<file path="src/rtl/truth_table_capture.sv">
// Sweeps a 3-input circuit through all eight input rows and records its output as an 8-bit rule code.
// Define TTC_SYNC_EN to pass dut_out through a 2-flop synchronizer; each vector is then held two cycles longer.
module truth_table_capture #(
  parameter int SETTLE_CYCLES = 4
) (
  input  logic       clk,
  input  logic       rst_n,
  input  logic       start,
  input  logic       abort,
  input  logic       dut_out,
  output logic       drv_in1,
  output logic       drv_in2,
  output logic       drv_in3,
  output logic       busy,
  output logic [7:0] rule_code,
  output logic       rule_valid,
  input  logic       rule_ready
);

  localparam logic [1:0] IDLE  = 2'd0;
  localparam logic [1:0] DRIVE = 2'd1;
  localparam logic [1:0] HOLD  = 2'd2;

`ifdef TTC_SYNC_EN
  localparam int HOLD_CYC = SETTLE_CYCLES + 2;
`else
  localparam int HOLD_CYC = SETTLE_CYCLES;
`endif
  localparam logic [8:0] RELOAD = 9'(HOLD_CYC - 1);

  generate
    if (SETTLE_CYCLES < 1 || SETTLE_CYCLES > 255) begin : g_bad_settle
      $error("truth_table_capture: SETTLE_CYCLES must be within 1..255");
    end
  endgenerate

  logic [1:0] state;
  logic [2:0] idx;
  logic [8:0] cnt;
  logic [2:0] drv;
  logic       sample;

`ifdef TTC_SYNC_EN
  logic [1:0] sync_ff;

  always_ff @(posedge clk or negedge rst_n) begin
    if (!rst_n) begin
      sync_ff <= 2'b00;
    end else begin
      sync_ff <= {sync_ff[0], dut_out};
    end
  end

  assign sample = sync_ff[1];
`else
  assign sample = dut_out;
`endif

  always_ff @(posedge clk or negedge rst_n) begin
    if (!rst_n) begin
      state     <= IDLE;
      idx       <= 3'd0;
      cnt       <= 9'd0;
      drv       <= 3'b000;
      rule_code <= 8'h00;
    end else begin
      case (state)
        IDLE: begin
          if (start) begin
            state     <= DRIVE;
            idx       <= 3'd0;
            cnt       <= RELOAD;
            drv       <= 3'b000;
            rule_code <= 8'h00;
          end
        end
        DRIVE: begin
          // abort wins even over the final-vector sample; the partial code is kept
          if (abort) begin
            state <= IDLE;
            idx   <= 3'd0;
            cnt   <= 9'd0;
            drv   <= 3'b000;
          end else if (cnt == 9'd0) begin
            rule_code[3'd7 - idx] <= sample;
            idx <= idx + 3'd1;
            cnt <= RELOAD;
            if (idx == 3'd7) begin
              state <= HOLD;
              drv   <= 3'b111;
            end else begin
              drv <= idx + 3'd1;
            end
          end else begin
            cnt <= cnt - 9'd1;
          end
        end
        HOLD: begin
          if (rule_ready) begin
            state <= IDLE;
            idx   <= 3'd0;
            drv   <= 3'b000;
          end
        end
        default: begin
          state <= IDLE;
          drv   <= 3'b000;
        end
      endcase
    end
  end

  assign {drv_in1, drv_in2, drv_in3} = drv;
  assign busy       = (state == DRIVE);
  assign rule_valid = (state == HOLD);

endmodule

</file>
<file path="config.mk">
export PLATFORM = ihp-sg13g2
export DESIGN_NAME = truth_table_capture
export DESIGN_NICKNAME = d
export VERILOG_FILES = /design/src/rtl/truth_table_capture.sv
export SDC_FILE = /design/constraint.sdc
export NUM_CORES = 1
export LEC_CHECK = 0
export ABC_CLOCK_PERIOD_IN_PS = 1200
export BUFFER_PORTS_ARGS = -buffer_cell sg13g2_buf_2
export CORE_ASPECT_RATIO = 0.8
export CORE_MARGIN = 18
export CORE_UTILIZATION = 45
export DETAILED_ROUTE_END_ITERATION = 12
export PLACE_DENSITY = 0.71
export SLEW_MARGIN = 20
export SYNTH_ARGS = -nofsm -noshare
export SYNTH_HDL_FRONTEND = slang
export SYNTH_SLANG_ARGS = --single-unit
export TNS_END_PERCENT = 100
</file>
<file path="constraint.sdc">
create_clock -name clk -period 1.2 [get_ports clk]
set_input_delay 0.06 -clock clk [delete_from_list [all_inputs] [get_ports clk]]
set_output_delay 0.06 -clock clk [all_outputs]
set_load 0.05 [all_outputs]
</file>
; Word-level counts from Yosys, hierarchy flattened
; Cells that the tools add are included.
[word_totals]
rom_bits = 0
latchBits = 0
input_bits = 6
ramBits = 0
memories = 0
elab_cells = 55
ff_bits = 25
out_inout_bits = 13
[classes]
n_reduce_logical = 10
addsub = 3
order_cmp = 2
n_shift = 0
n_eq_ne = 9
div = 0
bitwise = 0
muxes = 26
multipliers = 0
[op_table]
columns = operator, count
row1 = two-way mux 9 bit, 3
row2 = two-way mux 8 bit, 3
row3 = two-way mux 3 bit, 7
row4 = one-hot mux 3 bit (3 select lines), 2
row5 = one-hot mux 9 bit (2 select lines), 1
row6 = one-hot mux 8 bit (2 select lines), 1
row7 = AND reduction 4 bit, 3
row8 = two-way mux 2 bit, 5
row9 = logical NOT 9 bit, 1
row10 = subtractor 9 x 1 -> 9 bit (second input constant), 1
row11 = bitwise mux 8 bit, 1
row12 = != test 3 x 2 -> 1 bit (second input constant), 2
row13 = one-hot mux 2 bit (3 select lines), 1
row14 = less-than comparator 3 x 4 -> 1 bit (second input constant), 1
row15 = != test 2 x 1 -> 1 bit (second input constant), 2
row16 = != test 2 bit (second input constant), 2
row17 = adder 3 x 1 -> 3 bit (second input constant), 1
row18 = demux 1 bit (select 3 bit), 1
row19 = == test 3 bit (second input constant), 1
row20 = >= comparator 3 x 1 -> 1 bit (second input constant), 1
row21 = AND reduction 3 bit, 1
row22 = nonzero test 3 bit, 1
row23 = subtractor 3 bit (first input constant), 1
row24 = == test 2 x 1 -> 1 bit (second input constant), 1
row25 = other kinds (6), 6

; Logic depth before layout (Yosys ltp)
; Gate-level depths: netlist of the first run.
[depth]
ltp_word = 9
mapped_depth = 6
depth_no_buf = 4

; Least setup slack after synthesis of the first run
; OpenSTA, ideal clock, no wires.
[synth_timing]
kind = register -> register
startpoint = reg cnt[0]
endpoint = reg idx[1]
path_buffers = 2
path_slack_ns = 0.096
period_less_slack_ns = 1.104
setup_ns = 0.136
stages_incl_launch_ff = 7
required_time_ns = 1.064
t_arrival_ns = 0.969
cell_sequence = dfrbpq_1 or4_1 buf_4 or3_1 buf_4 a221oi_1 a22oi_1
[synth_via]
elab_chain_len = 3
[synth_rtl]
columns = item, line_no
row1 = "start, declared", 39  ; logic [8:0] cnt;
row2 = "start signal, assigned", 95  ; cnt <= cnt - 9'd1;
row3 = logical NOT 9 bit, 84  ; end else if (cnt == 9'd0) begin
row4 = != test 3 x 2 -> 1 bit (no line), n/a
row5 = AND reduction 4 bit (no line), n/a
row6 = "end signal, assigned", 86  ; idx <= idx + 3'd1;
row7 = "end, declared", 38  ; logic [2:0] idx;
; No other way between the ends.
; A chain may end at the register's enable or synchronous reset.

; Final worst setup path of the first run
[layout_timing]
startpoint = reg cnt[2]
endpoint = reg drv[0]
[layout_via]
elab_chain_len = 3
[layout_rtl]
columns = item, line_no
row1 = logical NOT 9 bit, 84
row2 = != test 3 x 2 -> 1 bit (no line), n/a
row3 = AND reduction 3 bit (no line), n/a
row4 = "end signal, assigned", 92  ; drv <= idx + 3'd1;
row5 = "end, declared", 40  ; logic [2:0] drv;
; No other way between the ends.

==> results of run 1 <==
-- layer usage --
| metal | GRT usage | up-vias |
|---|---|---|
| Metal3 | 0.0991 | 22 |
| Metal1 | - | 656 |
| Metal2 | 0.127 | 585 |
| Metal5 | 0 | - |
| Metal4 | 0.00113 | 0 |
-- cell families after synthesis --
logic type	synth area share
flip-flops	0.477
AND/OR/NAND/NOR	0.237
XOR/XNOR	0.0339
buffers and inverters	0.0777
AO/OA/AOI/OAI	0.146
multiplexers	0.0283
-- final cells by class --
class | instances | area share
Multi-Input combinational cell | 108 | 0.395
Sequential cell | 25 | 0.426
Clock inverter | 3 | 0.00565
Timing Repair Buffer | 40 | 0.117
Clock buffer | 5 | 0.0251
Inverter | 16 | 0.0301
-- flip-flops by register name, indices dropped and copies added (netlist names) --
signal     flops
idx            3
drv            3
cnt            9
rule_code      8
state          2
-- power groups by stage --
stage,sequential [mW],clock [mW],combinational [mW]
2_1_floorplan,1.35,0,0.363
3_3_place_gp,1.34,0,0.481
3_5_place_dp,1.34,0,0.497
4_1_cts,1.32,0.361,0.505
5_1_grt,1.34,0.395,0.577
6_report,1.33,0.346,0.527
-- repair_timing --
item / CTS / global route
resized for setup: 0 / 8
setup buffers: 1 / 3
pin swaps: 6 / 7
endpoints found under the setup margin: 4 / 10
-- worst min-delay path: stages --
cell and delay (ns):
buf_2 0.07, nand2_1 0.04, a21oi_1 0.06
-- final timing paths --
check | from | end | cells past startpoint
worst max register to register | cnt[2] | drv[0] | 5
max in group asynchronous | rst_n | rule_code[0] | 2
min in group asynchronous | rst_n | state[0] | 1
worst min-delay path | start | state[0] | 3
worst min register to register | rule_code[7] | rule_code[7] | 2
worst max-delay path | cnt[2] | drv[0] | 5
-- cells in the final DEF, fill, tap and decap left out, drive strengths merged --
cell type / synthesis / routed
nand4: 6 / 6
xnor2: 6 / 6
nor2b: 5 / 5
a21oi: 9 / 9
nand2b: 2 / 2
a221oi: 9 / 9
inv: 16 / 19
buf: 10 / 45
or4: 4 / 4
o21ai: 11 / 11
and2: 1 / 1
nor4: 6 / 6
a21o: 2 / 2
nand2: 11 / 11
or2: 4 / 4
dfrbpq: 25 / 25
mux2: 4 / 4
or3: 2 / 2
nand3: 5 / 5
nor2: 13 / 13
a22oi: 3 / 3
nor3: 5 / 5
-- metrics by stage --
stage                util  total power [mW]  hold WS [ns]  instance area, sq um  std cells
detailed placement  0.510              1.84         0.265                  2750        185
CTS                 0.529              2.19        0.0617                  2850        194
global route        0.535              2.31        0.0639                  2890        197
finish              0.535              2.20        0.0721                  2890        197
floorplan               -              1.72         0.157                  2570        159
global placement    0.510              1.82         0.270                  2750        185
==> flow_summary.ini, run 1 <==
[synthesis]
synth_cell_type_count = 30
ys.warnings.count = 1
synth_ff_type = dfrbpq_1
postSynthAreaPerCell_sq_um = 16.1
synth_seq_cells = 25
synth_top_area_share = 0.477
syn_nets = 165
ys_top_cells_by_count = dfrbpq_1 (25), inv_1 (16), nor2_1 (13)
yosysSeqAreaShare = 0.477
yosysMostFrequentCell = dfrbpq_1
yosys.area.top_type = dfrbpq_1
synthTopCellsByArea = dfrbpq_1 (48%), a221oi_1 (5.1%), o21ai_1 (3.9%), nor2_1 (3.7%), inv_1 (3.4%)
syn_area_sq_um = 2570
synth_cells = 159

[cts]
htree_levels = 2
cts.path.max_buffers = 2
hold_buffers = 0
clk_pin_slew_ns = 0.05
cts.sinks = 25
clk_latency_ns = 0.20
numCtsBuffers = 5
tritoncts = done
root_buffer = buf_4

[floorplan]
dieArea_sq_um = 12500
start_util = 0.476
die_h_um = 104
fp.dieW_um = 120
core_sq_um = 5400
rows = 17
tapCellCount = 0
pin_count = 19

[run_status]
status = finished clean

[sta]
worst_slew_pin_slew_ns = 0.236
drv_fanout = 0
rsz0062_at_grt = true
worst_clock_skew_ns = 0.00799
hold_violations = 0
finalCritPeriodShare = 0.993
fin_crit_ns = 1.19
setup_ws_ns = 0.00860
fin_tns_setup_ns = 0
finalMaxSlewViolations = 0
max_slew_margin = 0.906
setup_viol = 0
fmax_mhz = 839

[worst_setup_path]
worst-path-max-fanout = 6
slowest_stage = or4_1
slowest_delay_ns = 0.25
worstPathArrival_ns = 1.27
crit_chain = or4_1 -> or3_1 -> buf_1 -> a21oi_2 -> mux2_1
worst_ep_required_time_ns = 1.28
crit_type = flop to flop
end_kind = flop
startpoint_type = flop
r2r_slack_ns = 0.009
crit_family = simple AND/OR/NAND/NOR gates
worst-path-buf-inv = 1

[routing]
wire_per_inst_um = 24.1
wl_um = 4760
route.metal3.wl_um = 2370
drc_errors = 0
via_count = 1263
ant_nets = 0
drt-metal2-wl_um = 2300
wl_metal4_um = 92
top_layer_used = Metal4
drt-pass1-iter-count = 4
first_iter_violations = 151
routed_via_density = 6.41

[global_routing]
grt_max_degree = 9
grt_pass1_vias = 1302
grt_pass1_wl_um = 7720
gr-total-overflow = 0
grt_antenna_before_repair = 0
grtUsageTotal = 0.0561

[pwr]
p_per_area_nw_per_um2 = 763
swShare = 0.254
clkPwrFrac = 0.157
combPwrFrac = 0.239
p_switching_mw = 0.561
power.leakage_nw = 168
peakVddDrop_uv = 4920
pwr-share-seq = 0.604
power.internal_mw = 1.64

[hold_path]
hold_path.class = input pin to flop

[job]
maxCapViolations = 0

[finish]
regArea_sq_um = 1230
syn2layout_area_growth_pct = 12.6
nFillCells = 310
nets = 202
antenna_cells = 0
multi_input_area_sq_um = 1140
drive_gt1_frac = 0.203

[placement]
place_ws_ns = -0.0367
port_buffers = 18
place_congestion = 0.492
dp_hpwl_um = 3590
No activity file was read; power rests on OpenSTA's default activity.
==> inputs of run 2 (changes only) <==
ABC_CLOCK_PERIOD_IN_PS = 1050   (was 1200)
clock period = 1.05 ns   (was 1.2 ns; I/O delays follow)
==> run 2 against run 1 <==
  * The flow now finishes with violations (setup timing)
  * Setup slack worse by 0.10 ns
  * Combinational power up 32%
  * Cell count up 6.6%
  * Utilization up 2.7 points
  * Count of clock-buffer cells in the layout unchanged
  * Total power up 18%
  * Global-route usage down 0.31 points
  * Clock power up 15%
  * Clock skew about the same
  * Maximum frequency up 4.1%
  * Design area up 5.0%
  * Die area unchanged
  * Critical endpoint unchanged
==> flow_summary.ini, run 2 (synthesized netlist as in run 1, its figures left out) <==
[run_status]
status = finished, violations left
violations = setup timing

[global_routing]
grt_pass1_wl_um = 7470
grt_antenna_before_repair = 0
grt_pass1_vias = 1314
grtUsageTotal = 0.0529
gr-total-overflow = 0
grt_max_degree = 9

[routing]
drt-metal2-wl_um = 2310
top_layer_used = Metal4
drt-pass1-iter-count = 6
wl_metal4_um = 126
route.metal3.wl_um = 2210
routed_via_density = 6.28
ant_nets = 0
first_iter_violations = 112
wl_um = 4640
via_count = 1318
wire_per_inst_um = 22.1
drc_errors = 0

[sta]
worst_clock_skew_ns = 0.00779
fin_crit_ns = 1.14
hold_violations = 0
finalMaxSlewViolations = 0
setup_viol = 22
drv_fanout = 0
setup_ws_ns = -0.0949
worst_slew_pin_slew_ns = 0.244
fmax_mhz = 873
max_slew_margin = 0.903
hold_ws_ns = 0.0630
finalCritPeriodShare = 1.09
rsz0062_at_grt = true

[worst_setup_path]
worst-path-max-fanout = 4
ff2ff_path_depth = 5
startpoint_type = flop
crit_type = flop to flop
r2r-start = cnt[4]
end_kind = flop
r2r_slack_ns = -0.09
regToRegEndpoint = drv[0]
worstPathArrival_ns = 1.23
worst_ep_required_time_ns = 1.13

[finish]
final_util = 0.562
regMostFlops = cnt
largest_reg_flops = 9
reg_top3 = cnt (9), rule_code (8)
nFillCells = 324
syn2layout_area_growth_pct = 18.2
drive_gt1_frac = 0.219
nets = 215
final_cell_mix = buf_1 (26), dfrbpq_1 (24), buf_2 (24)
antenna_cells = 0
final_common_cell = buf_1

[floorplan]
dieArea_sq_um = 12500
fp.dieW_um = 120
pin_count = 19
core_sq_um = 5400
start_util = 0.476
tapCellCount = 0
die_h_um = 104
rows = 17

[pwr]
power.leakage_nw = 157
p_per_area_nw_per_um2 = 854
p_total_mw = 2.59
peakVddDrop_uv = 5700

[cts]
cts.sinks = 25
cts.path.max_buffers = 2
numCtsBuffers = 5
clk_pin_slew_ns = 0.05
htree_levels = 2
root_buffer = buf_4
tritoncts = done
clk_latency_ns = 0.20

[hold_path]
min_to = state[0]
hold_path.class = input pin to flop
hold_start = start
min_path_cells = 3

[job]
maxCapViolations = 0

[placement]
dp_hpwl_um = 3510
place_congestion = 0.464
port_buffers = 18
[run 2: cell types whose count changed in the layout (fill, tap and decap cells not counted), moves of 3 or more]
cell,delta
dfrbpq_2,-3
buf_1,+10
nor2_2,+4
nor2_1,-4
dfrbpq_1,+3
[run 2: where the power goes]
part           internal, mW  switching (mW)
sequential             1.44          0.0568
combinational         0.302           0.394
clock                 0.185           0.212
total                  1.93           0.663
[run 2: metal layers]
| layer | track usage | vias to the layer above |
|---|---|---|
| Metal5 | 0 | - |
| Metal4 | 0 | 0 |
| Metal3 | 0.0889 | 37 |
| Metal2 | 0.127 | 597 |
| Metal1 | - | 684 |
[run 2: how the worst max path moves through the flow]
stage / endpoint / slack, ns / depth (start not counted) / from
floorplan: idx[1] / -0.05 / 6 / cnt[0]
global placement: idx[1] / -0.08 / 4 / cnt[4]
detailed placement: idx[2] / -0.09 / 4 / cnt[4]
CTS: drv[0] / -0.1 / 5 / cnt[4]
global route: rule_code[0] / -0.16 / 5 / cnt[3]
finish: drv[0] / -0.09 / 5 / cnt[4]
[run 2: layout make-up]
| cell class | instances | area, sq um | share of cell area |
|---|---|---|---|
| Timing Repair Buffer | 53 | 459 | 0.151 |
| Inverter | 16 | 87.1 | 0.0287 |
| Clock inverter | 3 | 16.3 | 0.00538 |
| Multi-Input combinational cell | 108 | 1170 | 0.387 |
| Clock buffer | 5 | 72.6 | 0.0239 |
| Sequential cell | 25 | 1230 | 0.404 |
[run 2: timing repair]
item / CTS / global route
setup buffers: 3 / 3
pin swaps: 3 / 15
hold buffers: 0 / 0
endpoints found under the setup margin: 17 / 22
resized for setup: 1 / 13
[run 2: worst max-delay path: stages (launching register included)]
cell and delay, ns:
dfrbpq_1 0.18, or4_2 0.27, or3_1 0.19, buf_1 0.10, a21oi_2 0.10, mux2_1 0.18
[run 2: through the flow]
| step | TNS (ns) | setup slack [ns] | instance area (sq um) | cells |
|---|---|---|---|---|
| finish | -1.22 | -0.0949 | 3040 | 210 |
| global route | -2.60 | -0.159 | 3040 | 210 |
| CTS | -1.44 | -0.0961 | 2950 | 207 |
| detailed placement | -0.749 | -0.0946 | 2840 | 196 |
| global placement | -0.444 | -0.0791 | 2840 | 196 |
| floorplan | -0.453 | -0.0543 | 2570 | 159 |
==> inputs of run 3 (changes only) <==
PLACE_DENSITY = 0.68   (was 0.71)
REMOVE_ABC_BUFFERS = 1   (was unset)
==> run 3 against run 2 <==
  * The run still ends with setup timing unresolved
  * First-iteration DRC count shrank 54%
  * Critical path depth unchanged
  * Wire length rose by 0.71%
  * Global-route usage rose by 0.23 points
  * Clock skew shrank 0.0024 ns
  * Register-to-register slack got worse by 0.04 ns
  * Worst hold slack worse by 0.0059 ns
  * Sequential power about the same
  * Via count is 0.61% lower
  * Sequential share of layout area is 0.25 points lower
  * Design area rose by 0.78%
  * Clock power hardly changed
  * Largest cell class unchanged
==> flow_summary.ini, run 3 (synthesized netlist as in run 1, its figures left out) <==
[finish]
reg_top3 = cnt (9), rule_code (8)
nets = 215
largest_reg_flops = 9
nFillCells = 306
syn2layout_area_growth_pct = 19.2
antenna_cells = 0
final_util = 0.567
final_common_cell = buf_1
multi_input_area_sq_um = 1190
regArea_sq_um = 1230
regMostFlops = cnt
final_cell_mix = buf_1 (26), buf_2 (25), dfrbpq_1 (23)
drive_gt1_frac = 0.238

[routing]
routed_via_density = 6.24
ant_nets = 0
first_iter_violations = 52
drt-pass1-iter-count = 4
wire_per_inst_um = 22.2
via_count = 1310
drc_errors = 0
wl_um = 4670

[cts]
htree_levels = 2
cts.path.max_buffers = 2
root_buffer = buf_4
numCtsBuffers = 5
hold_buffers = 0
tritoncts = done
cts.sinks = 25
clk_pin_slew_ns = 0.05
clk_latency_ns = 0.20

[pwr]
peakVddDrop_uv = 7970
power.leakage_nw = 159
p_total_mw = 2.62
p_per_area_nw_per_um2 = 858

[placement]
place_congestion = 0.491
port_buffers = 18
place_ws_ns = -0.111
dp_hpwl_um = 3460

[worst_setup_path]
crit_chain = or4_2 -> or4_1 -> buf_2 -> a221oi_1 -> o21ai_1
crit_type = flop to flop
r2r_slack_ns = -0.14
end_kind = flop
r2r-start = cnt[7]
slowest_delay_ns = 0.27
ff2ff_path_depth = 5
worst_ep_required_time_ns = 1.13
regToRegEndpoint = rule_code[5]
worstPathArrival_ns = 1.26
startpoint_type = flop
worst-path-max-fanout = 4
slowest_stage = or4_2

[global_routing]
grt_pass1_vias = 1345
grtUsageTotal = 0.0552
grt_pass1_wl_um = 7750
grt_antenna_before_repair = 0
grt_max_degree = 9
gr-total-overflow = 0

[sta]
fin_tns_setup_ns = -1.62
finalCritPeriodShare = 1.13
hold_ws_ns = 0.0571
worst_clock_skew_ns = 0.00538
hold_violations = 0
finalMaxSlewViolations = 0
fmax_mhz = 843
rsz0062_at_grt = true
fin_crit_ns = 1.19
max_slew_margin = 0.908
worst_slew_pin_slew_ns = 0.229
drv_fanout = 0
setup_viol = 22
setup_ws_ns = -0.136

[floorplan]
die_h_um = 104
dieArea_sq_um = 12500
start_util = 0.476
pin_count = 19
tapCellCount = 0
fp.dieW_um = 120
rows = 17
core_sq_um = 5400

[run_status]
violations = setup timing
status = finished, violations left

[hold_path]
min_to = state[0]
hold_start = start
min_path_cells = 3
hold_path.class = input pin to flop

[job]
maxCapViolations = 0
## run 3: final cells by class
type / instances / share of cell area
inverters: 16 / 0.0285
flip-flops and latches: 25 / 0.402
clock inverters: 3 / 0.00534
multi-input cells: 108 / 0.390
clock buffers: 5 / 0.0237
repair buffers: 53 / 0.151
## run 3: layer usage
metal   track usage  routed length (um)  vias up
Metal4      0.00113                 123        0
Metal3       0.0962                2260       27
Metal5            0                   0        -
Metal2        0.127                2290      602
Metal1            -                   -      681
## run 3: report_power, final
| group | switching (mW) | total (mW) | internal, mW |
|---|---|---|---|
| combinational | 0.409 | 0.724 | 0.315 |
| sequential | 0.0556 | 1.50 | 1.45 |
| clock | 0.214 | 0.399 | 0.185 |
| total | 0.679 | 2.62 | 1.94 |
## run 3: worst max path at each step
stage	cells after the start	slack (ns)	to	startpoint
4_1_cts	5	-0.10	idx[2]	cnt[7]
2_1_floorplan	4	-0.25	drv[1]	state[0]
3_3_place_gp	4	-0.12	idx[2]	cnt[4]
5_1_grt	5	-0.20	rule_code[0]	cnt[7]
3_5_place_dp	4	-0.11	idx[2]	cnt[0]
6_report	5	-0.14	rule_code[5]	cnt[7]
## run 3: repair_timing
action,4_1_cts,5_1_grt
pin swaps,14,12
resized for setup,3,14
setup endpoints to repair,19,22
setup buffers,3,5
## run 3: worst max-delay path: cells and delay by family, from the launching register on
| family | cells | cell delay, ns |
|---|---|---|
| compound gates | 2 | 0.25 |
| buf+inv | 1 | 0.11 |
| flops | 1 | 0.20 |
| simple gates | 2 | 0.51 |
## run 3: stage by stage
step                std cells  instance area [sq um]
floorplan                 149                   2450
global placement          195                   2830
detailed placement        195                   2830
CTS                       206                   2950
global route              210                   3060
finish                    210                   3060
